<file path="config.mk">
export PLATFORM = asap7
export DESIGN_NAME = aes128_mode_ctrl
export DESIGN_NICKNAME = d
export VERILOG_FILES = /design/src/rtl/aes128_mode_ctrl.sv
export SDC_FILE = /design/constraint.sdc
export NUM_CORES = 1
export LEC_CHECK = 0
export ABC_AREA = 1
export BUFFER_PORTS_ARGS = -buffer_cell BUFx2_ASAP7_75t_R
export CORE_MARGIN = 2
export CORE_UTILIZATION = 50
export CORNER = BC
export DETAILED_ROUTE_END_ITERATION = 8
export PLACE_DENSITY_LB_ADDON = 0.3
export SLEW_MARGIN = 20
export SYNTH_ARGS = -nofsm -noshare
export SYNTH_HDL_FRONTEND = slang
export SYNTH_SLANG_ARGS = --single-unit
export TNS_END_PERCENT = 10
</file>
<file path="constraint.sdc">
# times in ps, capacitances in fF
create_clock -name clk_sys -period 200 [get_ports clk_sys]
set_input_delay 40 -clock clk_sys [delete_from_list [all_inputs] [get_ports clk_sys]]
set_output_delay 40 -clock clk_sys [all_outputs]
set_load 3 [all_outputs]
</file>
<file path="src/rtl/aes128_mode_ctrl.sv">
// ECB/CBC/CTR chaining controller in front of aes128_cipher_top; one block in flight.
// Define AES128_MODE_CTR_EN to build the CTR datapath and counter incrementer.
module aes128_mode_ctrl #(
  parameter int CTR_W = 32
) (
  input  logic         clk_sys,
  input  logic         rst,
  input  logic [1:0]   mode_sel,
  input  logic         iv_load,
  input  logic [127:0] iv,
  input  logic         in_valid,
  input  logic [127:0] in_data,
  output logic         in_ready,
  output logic         out_valid,
  output logic [127:0] out_data,
  input  logic         out_ready,
  output logic         busy,
  output logic [127:0] core_plain_text,
  output logic         core_cipher_en,
  input  logic [127:0] core_cipher_text,
  input  logic         core_cipher_ready
);

  // state   | meaning
  // S_IDLE  | waiting for an iv_load or an input block
  // S_START | pulse core_cipher_en for one cycle
  // S_WAIT  | waiting for core_cipher_ready, then capture result
  // S_DONE  | presenting out_data until out_ready

  localparam logic [1:0] MODE_ECB = 2'b00;
  localparam logic [1:0] MODE_CBC = 2'b01;
  localparam logic [1:0] MODE_CTR = 2'b10;

  typedef enum logic [1:0] {S_IDLE, S_START, S_WAIT, S_DONE} state_t;

  state_t       state, state_nxt;
  logic [1:0]   mode;
  logic [1:0]   mode_dec;
  logic [127:0] chain;
  logic [127:0] chain_nxt;
  logic [127:0] plain_nxt;
  logic [127:0] result_nxt;
  logic         accept_iv;
  logic         accept_blk;
  logic         capture;

  if (CTR_W < 1 || CTR_W > 127) begin : g_bad_ctr_w
    $error("CTR_W must lie in 1..127");
  end

  always_ff @(posedge clk_sys) begin
    if (rst) state <= S_IDLE;
    else     state <= state_nxt;
  end

  always_comb begin
    state_nxt      = state;
    in_ready       = 1'b0;
    out_valid      = 1'b0;
    core_cipher_en = 1'b0;
    busy           = 1'b1;
    accept_iv      = 1'b0;
    accept_blk     = 1'b0;
    capture        = 1'b0;
    case (state)
      S_IDLE: begin
        busy = 1'b0;
        if (!rst) begin
          if (iv_load) begin
            accept_iv = 1'b1;
          end else begin
            in_ready = 1'b1;
            if (in_valid) begin
              accept_blk = 1'b1;
              state_nxt  = S_START;
            end
          end
        end
      end
      S_START: begin
        core_cipher_en = 1'b1;
        state_nxt      = S_WAIT;
      end
      S_WAIT: begin
        if (core_cipher_ready) begin
          capture   = 1'b1;
          state_nxt = S_DONE;
        end
      end
      S_DONE: begin
        out_valid = 1'b1;
        if (out_ready) state_nxt = S_IDLE;
      end
      default: state_nxt = S_IDLE;
    endcase
  end

  // Unsupported encodings collapse to ECB at load time so the datapath never sees them.
  always_comb begin
    mode_dec = MODE_ECB;
    case (mode_sel)
      MODE_CBC: mode_dec = MODE_CBC;
`ifdef AES128_MODE_CTR_EN
      MODE_CTR: mode_dec = MODE_CTR;
`endif
      default:  mode_dec = MODE_ECB;
    endcase
  end

`ifdef AES128_MODE_CTR_EN
  logic [127:0]     data_lat;
  logic [CTR_W-1:0] ctr_inc;

  assign ctr_inc = chain[CTR_W-1:0] + CTR_W'(1);

  always_ff @(posedge clk_sys) begin
    if (rst)             data_lat <= '0;
    else if (accept_blk) data_lat <= in_data;
  end
`endif

  always_comb begin
    plain_nxt  = in_data;
    result_nxt = core_cipher_text;
    chain_nxt  = chain;
    case (mode)
      MODE_CBC: begin
        plain_nxt = in_data ^ chain;
        chain_nxt = core_cipher_text;
      end
`ifdef AES128_MODE_CTR_EN
      MODE_CTR: begin
        plain_nxt  = chain;
        result_nxt = data_lat ^ core_cipher_text;
        chain_nxt  = {chain[127:CTR_W], ctr_inc};
      end
`endif
      default: ;
    endcase
  end

  always_ff @(posedge clk_sys) begin
    if (rst) begin
      mode            <= MODE_ECB;
      chain           <= '0;
      core_plain_text <= '0;
      out_data        <= '0;
    end else begin
      if (accept_iv) begin
        mode  <= mode_dec;
        chain <= iv;
      end
      if (accept_blk) core_plain_text <= plain_nxt;
      if (capture) begin
        out_data <= result_nxt;
        chain    <= chain_nxt;
      end
    end
  end

endmodule

</file>
==> results.md, run 1 <==
- The buffer type at the clock tree root is BUFx8_ASAP7_75t_R.
- Power spread over the standard cell area amounts to 18100 nW/um^2.
- During placement, the flow inserted port buffers numbering 651.
- The total clock sinks is 387.
- The die boundary height is 30.1 um.
- The area added between synthesis and finish is 32.5%.
- The portion of synthesized cell area occupied by the leading cell type is 33.0%.
- Data on the critical path is required at its endpoint by 160 ps.
- Prior to clock tree synthesis, the placed netlist has a worst setup slack of 2.14 ps.
- At the end of the flow the core is filled with cells to 66.9%.
- After detailed routing, the average wire length per cell comes to 2.41 um.
- The worst-path maximum fanout is 2.
- The floorplan step set the die width to 30.1 um.
- Setup repair after global routing could not meet its margin everywhere.
- The category of the most critical setup path is reg -> out.
- The checks that failed: setup timing.
- Between clock sinks in the finished design, the worst skew comes to 8.99 ps.
- The ratio of final minimum period to clock period is 115%.
- The count of nets left with antenna violations once routing finished came out at 0.
- For the pin with the worst max-slew slack, the measured transition is 140 ps.
- After clock tree synthesis, the clock-pin slew on the worst setup and hold paths is 21 ps.
- For this run, design rule violations remaining after detail routing come to 0.
- A synthesized cell averages 0.129 um^2.
- The die area is 908 um^2.
- In the layout the commonest cells are 1079 x BUFx2_ASAP7_75t_R, 508 x NAND2x1_ASAP7_75t_R, 390 x INVx1_ASAP7_75t_R.
- In this run the static leakage power is 308 nW.
- The number of H-tree branching levels is 1.
- In this run, the combinational gates consume 31.1% of the power.
- The highest attainable clock frequency is 4340 MHz.
- The via-per-instance ratio is 6.51.
- After layout, the minimum clock period comes to 230 ps.
- The synthesized design contains 387 register bits.
- The number of hold violations in the final report was 0.
- The global-route total usage across every layer is 12.4%.
- Clock latency on the worst-skew pair, taken at its later pin, is 75 ps.
- The clock tree from TritonCTS is built.
- The detailed-routing iteration count for the pre-antenna-repair pass is 4.
- Leaving out fill and tap cells, the most frequent cell in the layout is BUFx2_ASAP7_75t_R.
- STA classifies the critical path startpoint as a flip-flop.
- The post-synthesis sequential area ratio is 33.0%.
- The number of nets in the synthesized netlist is 3046.
- For this configuration, the core starts out at a cell density of 50.5%.
- The total detailed-routing wirelength is 9.81 mm.
- Routability-driven placement finished with a final weighted congestion of 0.595.
- Setup violations remaining at the end of the flow were counted as 103.
- For this run, the post-layout net count is 4211.
- The number of warnings issued by yosys is 1.
- The run finished, with violations left.
- The maximum vdd ir drop is 11600 uV.
- The synthesized netlist occupies a cell area of 342 um^2.
- The kind of capture point of the worst setup path is a primary output.
- Yosys attributes the largest share of cell area to DFFHQNx1_ASAP7_75t_R 33%, NAND2x1_ASAP7_75t_R 13%, OAI21x1_ASAP7_75t_R 8.8%.
- For this design the total switching power over the nets is 0.00264 W.
- The largest net degree at the start of global routing is 68.
- Hold is met by 1.06 ps.
- Net switching is 32.3% of the power.
- The tightest min-delay check is of the in -> reg type.
- The top-level I/O count is 652.
- The number of max-capacitance violations reported is 0.
- Detailed placement ended at an HPWL of 7.62 mm.
- The relative contribution of the clock network to total power is 28.4%.
- At the worst endpoint, the arrival time is 190 ps.
- The number of slew-limit violations in the final report is 0.
- Total power for the finished layout comes to 0.00819 W.
- The largest buffer count on any clock path is 3.
- Headroom to the max-slew limit came out at 56.3%.
- In the post-route analysis, the smallest setup slack over all paths is -30.2 ps.
- The cell type with the highest aggregate area in the netlist is DFFHQNx1_ASAP7_75t_R.
- The floorplan has 96 rows.
- The cell count after synthesis came out at 2654.
- The routed via count is 26500.
- Cells with a size suffix above 1 make up 44.8% of the layout.
- After synthesis, the netlist uses 24 different library cells.
- The number of DRC markers after the initial detailed-route iteration is 441.
- 0 antenna diodes ended up in the layout.
- The summed area of non-filler cells in the final layout is 452 um^2.
- The design internal power is 0.00554 W.
- In this run the cell area measured after placement is 402 um^2.
- The total area inside the core boundary comes to 676 um^2.
- The total overflow left after global routing is 0.
- The sequential group share of total power is 40.5%.
- The number of global-route vias before repair is 25200.
- The first global-routing pass estimated 14.3 mm of wire.
- The total clock buffers created by CTS is 22.
## synthesized netlist by cell type, drive strengths merged
cell type	instances
DFFHQN	387
INV	392
OR3	1
OA211	1
OAI21	258
NOR2	393
NAND2	520
XOR2	128
AO21	1
BUF	186
NAND3	129
AND4	1
AND2	1
AOI21	256
## stage by stage
step | TNS [ps] | std cells
final | -485 | 4074
after global routing | -2094 | 4074
after detailed placement | 0 | 3573
after floorplan | 0 | 2654
after global placement | 0 | 3573
after CTS | -146 | 4035
## layout make-up
type                            count  area, um^2
Clock buffer                       34        8.76
Inverter                          392        17.2
Multi-Input combinational cell   1689         195
Sequential cell                   387         113
Timing Repair Buffer             1327         111
Tap cell                          241        7.03
Fill cell                        3068         224
Clock inverter                      4       0.627
## worst max-delay path: stages, from the launching register on
cell and delay [ps]:
DFFHQNx1_ASAP7_75t_R 40, BUFx3_ASAP7_75t_R 17, AND2x4_ASAP7_75t_R 15, NAND2x2_ASAP7_75t_R 8, BUFx6f_ASAP7_75t_R 14, NOR2x2_ASAP7_75t_R 7
BUFx6f_ASAP7_75t_R 14
## path summary, 6_finish.rpt
kind                            cells past startpoint  slack (ps)                start             endpoint
worst max-delay path                                6         -30             state[1]             in_ready
worst min-delay path                                4           1          in_data[93]  core_plain_text[93]
worst max register to register                      9         -15             state[0]            chain[76]
worst min register to register                      3          43  core_plain_text[21]  core_plain_text[21]
## registers in the layout (all words and copies together), names as in the netlist
name             flops
state                2
out_data           128
mode                 1
core_plain_text    128
chain              128
## metal layers
layer	wire (um)	up-vias	GRT usage (%)
M7	0	-	0
M6	0	0	0
M5	637	2	4.25
M4	1120	461	4.39
M3	4730	1671	25.5
M2	3330	14000	26.1
M1	-	10400	-
## power groups by stage
stage                     clock (W)  combinational (W)  sequential [W]
after global routing        0.00241            0.00264         0.00332
after CTS                   0.00233            0.00241         0.00332
after floorplan                   0            0.00167         0.00340
after global placement            0            0.00219         0.00341
final                       0.00232            0.00255         0.00331
after detailed placement          0            0.00221         0.00341
## cell families (layout without fill, tap and decap cells)
family / after synthesis / in the layout / synth area share (%)
AND/OR/NAND/NOR: 1045 / 1045 / 33.0
buffers and inverters: 578 / 1757 / 10.3
AO/OA/AOI/OAI: 516 / 516 / 17.6
flip-flops: 387 / 387 / 33.0
XOR/XNOR: 128 / 128 / 6.01
## timing repair
action | in CTS | in global routing
hold buffers | 418 | 12
pin swaps | 2 | 82
endpoints found under the setup margin | 4 | 256
hold endpoints to repair | 351 | 12
setup buffers | 6 | 17
cloned | 0 | 10
resized for setup | 8 | 100
(Power assumes the default switching activity.)
==> run 2: changes to the inputs <==
--- a/config.mk
+++ b/config.mk
@@ -5,10 +5,9 @@
 export SDC_FILE = /design/constraint.sdc
 export NUM_CORES = 1
 export LEC_CHECK = 0
-export ABC_AREA = 1
 export BUFFER_PORTS_ARGS = -buffer_cell BUFx2_ASAP7_75t_R
 export CORE_MARGIN = 2
-export CORE_UTILIZATION = 50
+export CORE_UTILIZATION = 48
 export CORNER = BC
 export DETAILED_ROUTE_END_ITERATION = 8
 export PLACE_DENSITY_LB_ADDON = 0.3
==> run 2 against run 1 <==
Net effect: the run still ends with setup timing unresolved; sequential share of layout area up 7.1 points; global-route usage up 0.35 points; maximum frequency down 1.9%; via count down 13%; first-iteration DRC count up 63%; wire length down 9.6%; sequential cell count unchanged; largest power group unchanged.
==> results.md, run 2 <==
- The die boundary height is 27.9 um (-7.5%).
- The number of failing setup endpoints in the final timing report is 150 (+46%).
- The total overflow reported by the global router came to 0 (unchanged).
- Leaving out fill and tap cells, the most frequent cells in the layout are 807 x BUFx2_ASAP7_75t_R, 385 x OA211x2_ASAP7_75t_R, 384 x DFFHQNx1_ASAP7_75t_R.
- The die area was 777 um^2 (-14%).
- The fraction of the mapped netlist area in compound gates is 20.8% (+3.2 points).
- The highest-delay cell along the critical path is DFFHQNx2_ASAP7_75t_R.
- The overall die width is 27.9 um (-7.5%).
- The biggest area contributor in the post-synthesis netlist is DFFHQNx1_ASAP7_75t_R.
- The wire length on M4 is 1.26 mm (+13%).
- The number of max-capacitance violations reported is 0 (unchanged).
- The total clock buffers created by CTS is 21 (-4.5%).
- The portion of synthesized cell area occupied by the leading cell type was 41.2% (+8.2 points).
- By area the synthesized netlist is led by DFFHQNx1_ASAP7_75t_R 41%, OA211x2_ASAP7_75t_R 16%, NAND2x1_ASAP7_75t_R 8.2%.
- The number of DRC markers after the initial detailed-route iteration was 721 (+63%).
- The worst-path maximum fanout was 3 (+1).
- By area, the combinational part of the netlist is dominated by simple AND/OR/NAND/NOR gates.
- The detailed-routing iteration count for the pre-antenna-repair pass was 4 (unchanged).
- The cell count of the worst hold path is 3 (-1).
- The transition time of the tightest slew-check pin came to 116 ps (-24.0 ps).
- The run finished, with violations left.
- The number of global-route vias before repair is 20700 (-18%).
- The clock tree from TritonCTS is built.
- The arrival time reported for the critical path endpoint was 195 ps (+5 ps).
- The cell with the most instances after synthesis is DFFHQNx1_ASAP7_75t_R.
- The routed via count was 23000 (-13%).
- The detailed placement HPWL was 6.65 mm (-13%).
- The global-route total usage across every layer is 12.7% (+0.35 points).
- The maximum vdd ir drop is 8930 uV (-23%).
- The longest individual stage delay on the worst path is 47 ps (+7 ps).
- The number of input and output port buffers inserted is 651 (unchanged).
- The clock latency on the worst-skew pair is 72 ps (-3 ps).
- The wire length of the first global-routing pass is 12.4 mm (-13%).
- The critical path goes through AND2x4, INVx3, BUFx6f, OR3x1, INVx1, BUFx3.
- The number of library cell types mapped by synthesis was 22 (-8.3%).
- The highest attainable clock frequency was 4260 MHz (-1.9%).
- The xor and xnor fraction of the mapped netlist area came to 7.50% (+1.5 points).
- Relative to the synthesized area, the layout overhead comes to 28.6%.
- The count of antenna-violating nets left after detailed routing was 0 (unchanged).
- The leakage power figure was 249 nW (-19%).
- The number of slew-limit violations in the final report is 0 (unchanged).
- The least setup slack across all paths after layout is -34.7 ps (-4.51 ps).
- The clock edge transition at the registers on the reported setup and hold paths is 16 ps (-5 ps).
- The post-synthesis sequential area ratio came to 41.2% (+8.2 points).
- The DRC violations left came to 0 (unchanged).
- The commonest cells after synthesis are 387 x DFFHQNx1_ASAP7_75t_R, 385 x OA211x2_ASAP7_75t_R, 263 x INVx1_ASAP7_75t_R.
- The top-level I/O count was 652 (unchanged).
- The final weighted congestion of routability-driven global placement is 0.604 (+1.6%).
- The worst slew margin relative to its limit is 63.8% (+7.5 points).
- The total core area is 559 um^2 (-17%).
- The detailed-route wire length per cell is 2.86 um (+19%).
- The average instance area after synthesis is 0.128 um^2 (-0.37%).
- The total number of placement rows is 87 (-9.4%).
- The wire length on M3 is 3.93 mm (-17%).
- The ratio of final minimum period to clock period came to 117% (+2.3 points).
- The synthesized netlist cell count came to 2134 (-20%).
- The combined area of all synthesized cells was 274 um^2 (-20%).
- The layout cell share with drive strength beyond 1 was 56.1% (+11 points).
- The power density relative to cell area is 20200 nW/um^2 (+12%).
- The via-per-instance ratio is 7.43 (+14%).
- The largest registers in the layout are chain (128), core_plain_text (128), out_data (128).
- The share of synthesized cell area in and, or, nand and nor gates is 20.8% (-12 points).
- The most frequent standard cell in the layout excluding fill and tap cells is BUFx2_ASAP7_75t_R.
- The net count after synthesis is 2526 (-17%).
- The initial standard-cell utilization of the core was 48.9% (-1.6 points).
- The final reports fail on setup timing.
- The worst endpoint required time is 160 ps (about the same).
- The final worst clock skew came to 9.64 ps (+0.655 ps).
- The critical path is of the reg -> out type.
- STA classifies the critical path startpoint as a flip-flop.
- The critical path buffer and inverter count was 4 (+1).
- The number of cells traversed by the worst register-to-register path is 9 (unchanged).
- The count of cell instances traversed by the critical path came to 6 (unchanged).
- The path class of the tightest hold or removal check is in -> reg.
- The count of nets after finishing is 3303 (-22%).
- The total clock sinks is 387 (unchanged).
- The worst setup slack after placement is -3.93 ps (-6.07 ps).
- The largest buffer count on any clock path is 3 (unchanged).
- For this run, the leading register cell type out of synthesis is DFFHQNx1_ASAP7_75t_R.
- The final period demand of the worst path is 235 ps (+4.51 ps).
- The routed length on M2 came to 2.88 mm (-13%).
- STA classifies the critical path endpoint as a primary output.
- The number of hold violations in the final report is 0 (unchanged).
- The post-synthesis share of cell area spent on full adders, half adders and majority gates is 0% (unchanged).
- Setup repair after global routing could not meet its margin everywhere.
- The number of H-tree branching levels was 1 (unchanged).
- The post-synthesis async set-or-reset flop share is 0% (unchanged).
- The largest net degree at the start of global routing was 73 (+7.4%).
- The total detailed-routing wirelength is 8.87 mm (-9.6%).
- The root buffer cell chosen for the clock tree is BUFx8_ASAP7_75t_R.
- The number of filler cells placed in the layout is 2690 (-12%).
- The largest delay contributor family on the critical path is flip-flops.
- The number of diodes is 0 (unchanged).
- The number of register bits inferred by synthesis is 387 (unchanged).
- The core occupancy in the finished layout was 62.9% (-4.0 points).
- The number of warnings issued by yosys came to 1 (unchanged).
[run 2: cell count changes after synthesis, sizes merged, moves of 129 or more]
cell   delta
AOI21   -255
NAND2   -262
NAND3   -129
OR3     +129
OAI21   -258
OA211   +384
NOR2    -264
[run 2: repair_timing]
action | CTS | global route
hold buffers | 117 | 40
endpoints found under the setup margin | 56 | 285
gates resized for setup | 65 | 61
pin swaps | 48 | 32
cloned | 7 | 13
setup buffers | 6 | 15
hold endpoints to repair | 94 | 30
[run 2: path summary, 6_finish.rpt]
path	from	slack (ps)	end
min	iv[40]	1	chain[40]
min reg2reg	core_plain_text[7]	52	core_plain_text[7]
max	state[1]	-35	in_ready
max reg2reg	state[1]	-22	chain[74]
[run 2: metal layers]
layer	track usage [%]	part of all wire, %	vias to the layer above
M5	6.28	8.9	8
M6	0.0397	0.068	0
M1	-	-	8564
M7	0	0	-
M4	5.42	14	468
M2	26.4	33	12000
M3	24.4	44	1979
[run 2: through the flow]
stage | instance area, um^2 | hold WS [ps] | std cells | power, W | setup TNS [ps]
4_1_cts | 344 | 0.0480 | 3031 | 0.00705 | -1064
2_1_floorplan | 274 | 34.7 | 2134 | 0.00437 | -247
3_3_place_gp | 322 | 51.1 | 2865 | 0.00479 | -23.5
6_report | 352 | 0.958 | 3098 | 0.00712 | -1891
3_5_place_dp | 322 | 51.2 | 2865 | 0.00480 | -75.8
5_1_grt | 352 | -0.0737 | 3098 | 0.00727 | -2741
[run 2: where the power goes]
part	leakage [nW]	switching, W	internal [W]
registers	63.4	0.000104	0.00318
logic	177	0.000736	0.000865
clock network	8.47	0.00105	0.00118
total	249	0.00189	0.00523
[run 2: kinds of logic (layout without fill, tap and decap cells)]
kind of cell,after synthesis,count (layout)
and+or+nand+nor,651,652
buffers and inverters,449,1238
DFF,387,387
xor gates and xnor gates,128,128
AOI/OAI and AO/OA,519,519
[run 2: area by class of cell]
| type | instances | area, um^2 | share of cell area [%] |
|---|---|---|---|
| clock inverters | 2 | 0.248 | 0.0705 |
| repair buffers | 938 | 78.1 | 22.2 |
| multi-input cells | 1299 | 135 | 38.5 |
| flip-flops and latches | 387 | 113 | 32.1 |
| clock buffers | 34 | 8.47 | 2.41 |
| inverters | 264 | 11.7 | 3.32 |
| well taps | 174 | 5.07 | 1.44 |
[run 2: worst min-delay path: stages]
cell                 delay (ps)
BUFx2_ASAP7_75t_R            11
AND2x2_ASAP7_75t_R           14
OA211x2_ASAP7_75t_R          21
==> run 3: changes to the inputs <==
--- a/config.mk
+++ b/config.mk
@@ -7,7 +7,7 @@
 export LEC_CHECK = 0
 export BUFFER_PORTS_ARGS = -buffer_cell BUFx2_ASAP7_75t_R
 export CORE_MARGIN = 2
-export CORE_UTILIZATION = 48
+export CORE_UTILIZATION = 55
 export CORNER = BC
 export DETAILED_ROUTE_END_ITERATION = 8
 export PLACE_DENSITY_LB_ADDON = 0.3
==> constraint.sdc (replaced) <==
# times in ps, capacitances in fF
create_clock -name clk_sys -period 300 [get_ports clk_sys]
set_input_delay 60 -clock clk_sys [delete_from_list [all_inputs] [get_ports clk_sys]]
set_output_delay 60 -clock clk_sys [all_outputs]
set_load 3 [all_outputs]
==> run 3 against run 2 <==
Net effect: the run now ends clean; register-to-register slack improved by 69 ps; clock power is 31% lower; setup slack gained 59 ps; die area fell by 11%; power decreased by 35%; first-iteration DRC count fell by 11%; critical path depth shrank 3; clock-buffer cell count decreased by 2; critical path type unchanged; sequential power fell by 33%; utilization up 3.5 points.
==> results.md, run 3 (synthesized netlist as in run 2, its figures left out) <==
- The run finished with clean final reports.
- In the layout the commonest cells are 655 x BUFx2_ASAP7_75t_R, 385 x OA211x2_ASAP7_75t_R, 385 x DFFHQNx1_ASAP7_75t_R.
- The critical path goes through BUFx3, AND2x2, BUFx2.
- The number of H-tree branching levels is 1 (unchanged).
- In this run the critical register-to-register path is launched from mode[0].
- The accumulated negative setup slack is 0 ps (+1891 ps).
- The worst hold path class is in -> reg.
- The buffer type at the clock tree root is BUFx8_ASAP7_75t_R.
- The largest registers in the layout are chain (128), core_plain_text (128), out_data (128).
- The first element of the critical path is state[1].
- The final period demand of the worst path is 275 ps.
- The longest individual stage delay on the worst path is 57 ps (+11 ps).
- The number of diodes is 0 (unchanged).
- The initial standard-cell utilization of the core came to 55.5% (+6.6 points).
- The number of hold violations in the final report is 0 (unchanged).
- The die boundary height is 26.3 um (-5.6%).
- The quantity of gates resized following cts is 0 (-100%).
- The leakage power figure is 223 nW (-10%).
- The wire length of the first global-routing pass was 11.7 mm (-5.2%).
- The final weighted congestion of routability-driven global placement is 0.584 (-3.4%).
- The clock edge transition at the registers on the reported setup and hold paths is 14 ps (-2 ps).
- The detailed placement HPWL is 6.23 mm (-6.3%).
- The largest net degree at the start of global routing was 124 (+70%).
- The critical path buffer and inverter count came to 2 (-2).
- The clock latency on the worst-skew pair is 73 ps (about the same).
- The detailed-routing iteration count for the pre-antenna-repair pass is 4 (unchanged).
- The detailed-route wire length per cell is 2.83 um (-1.2%).
- The largest buffer count on any clock path is 3 (unchanged).
- The core occupancy in the finished layout is 66.4% (+3.5 points).
- The number of max-capacitance violations reported is 0 (unchanged).
- The count of antenna-violating nets left after detailed routing is 0 (unchanged).
- The ratio of final minimum period to clock period is 91.8%.
- The kind of capture point of the worst setup path is a primary output.
- The total overflow reported by the global router is 0 (unchanged).
- The worst-path maximum fanout was 51 (+48).
- The worst endpoint required time is 240 ps (+80 ps).
- The total clock buffers created by CTS is 21 (unchanged).
- The die area is 692 um^2 (-11%).
- Based on the critical path, the design can be clocked at up to 3630 MHz.
- The total clock sinks came to 387 (unchanged).
- The transition time of the tightest slew-check pin is 250 ps (+135 ps).
- The count of nets after finishing is 3075 (-6.9%).
- The arrival time reported for the critical path endpoint was 215 ps (+21 ps).
- The via-per-instance ratio came to 7.59 (+2.0%).
- The number of DRC markers after the initial detailed-route iteration is 645 (-11%).
- The number of global-route vias before repair is 19800 (-4.3%).
- The slowest stage of the critical path belongs to the cell DFFHQNx3_ASAP7_75t_R.
- The layout cell share with drive strength beyond 1 is 52.0% (-4.1 points).
- The routed via count was 21700 (-5.8%).
- The area added between synthesis and finish is 19.6%.
- The worst min-delay path startpoint is mode_sel[1].
- The maximum vdd ir drop is 7290 uV (-18%).
- The largest delay contributor family on the critical path is flip-flops.
- The total core area is 493 um^2 (-12%).
- The total number of placement rows is 82 (-5.7%).
- The most frequent standard cell in the layout excluding fill and tap cells is BUFx2_ASAP7_75t_R.
- The top-level I/O count is 652 (unchanged).
- The global-route total usage across every layer came to 13.3% (+0.62 points).
- The overall die width was 26.3 um (-5.6%).
- The type of origin of the critical path is a flip-flop.
- The final worst clock skew is 8.64 ps (-1.00 ps).
- The DRC violations left is 0 (unchanged).
- The number of filler cells placed in the layout came to 2451 (-8.9%).
- The worst slew margin relative to its limit is 21.8% (-42 points).
- Setup repair after global routing left no endpoint under its margin.
- The power density relative to cell area is 14300 nW/um^2 (-30%).
- The setup path with the least slack is of type reg -> out.
- The number of failing setup endpoints in the final timing report is 0 (-100%).
- The number of input and output port buffers inserted is 651 (unchanged).
- The total detailed-routing wirelength is 8.09 mm (-8.7%).
- The number of slew-limit violations in the final report is 0 (unchanged).
- TritonCTS built the clock tree.
## run 3: path summary, 6_finish.rpt
check                                           end  slack, ps  depth (start not counted)
worst max register to register  core_plain_text[54]         46                          5
worst max-delay path                 core_cipher_en         25                          3
worst min register to register  core_plain_text[92]         52                          2
worst min-delay path                        mode[0]          8                          3
## run 3: power breakdown
group	internal, W	leakage, nW	switching, W
combinational	0.000481	151	0.000449
clock	0.000837	9.01	0.000710
sequential	0.00212	63.4	0.0000683
total	0.00344	223	0.00123
## run 3: per-layer routing
layer | vias up | wire length [um] | GRT usage, %
M7 | - | 0 | 0
M6 | 0 | 0 | 0
M5 | 2 | 660 | 6.29
M4 | 486 | 1270 | 7.97
M3 | 1796 | 3600 | 25.2
M2 | 11300 | 2560 | 26.4
M1 | 8107 | - | -
## run 3: repair_timing
action / 4_1_cts / 5_1_grt
endpoints found under the hold margin: 1 / 1
hold buffers: 1 / 1
setup buffers: 0 / 0
## run 3: cell type report
type | instances | area [um^2] | area share, %
clock inverter | 5 | 0.394 | 0.120
clock buffer | 32 | 8.81 | 2.69
tap | 164 | 4.78 | 1.46
inverter | 264 | 11.6 | 3.55
timing repair buffer | 711 | 54.1 | 16.5
multi-input combinational | 1298 | 135 | 41.1
sequential | 387 | 113 | 34.5
## run 3: per-stage QoR
stage               power (W)  cell area [um^2]  hold slack, ps  setup WS, ps  cells
floorplan             0.00291               274            54.7          93.4   2134
global placement      0.00317               318            51.2          53.9   2822
detailed placement    0.00318               318            51.1          51.5   2822
CTS                   0.00466               327          0.0487          17.6   2860
global route          0.00475               327            3.15          12.7   2861
finish                0.00467               327            7.78          24.7   2861
## run 3: worst min-delay path, stage by stage
cell	delay, ps
BUFx2_ASAP7_75t_R	10
OR4x1_ASAP7_75t_R	13
AOI21x1_ASAP7_75t_R	7
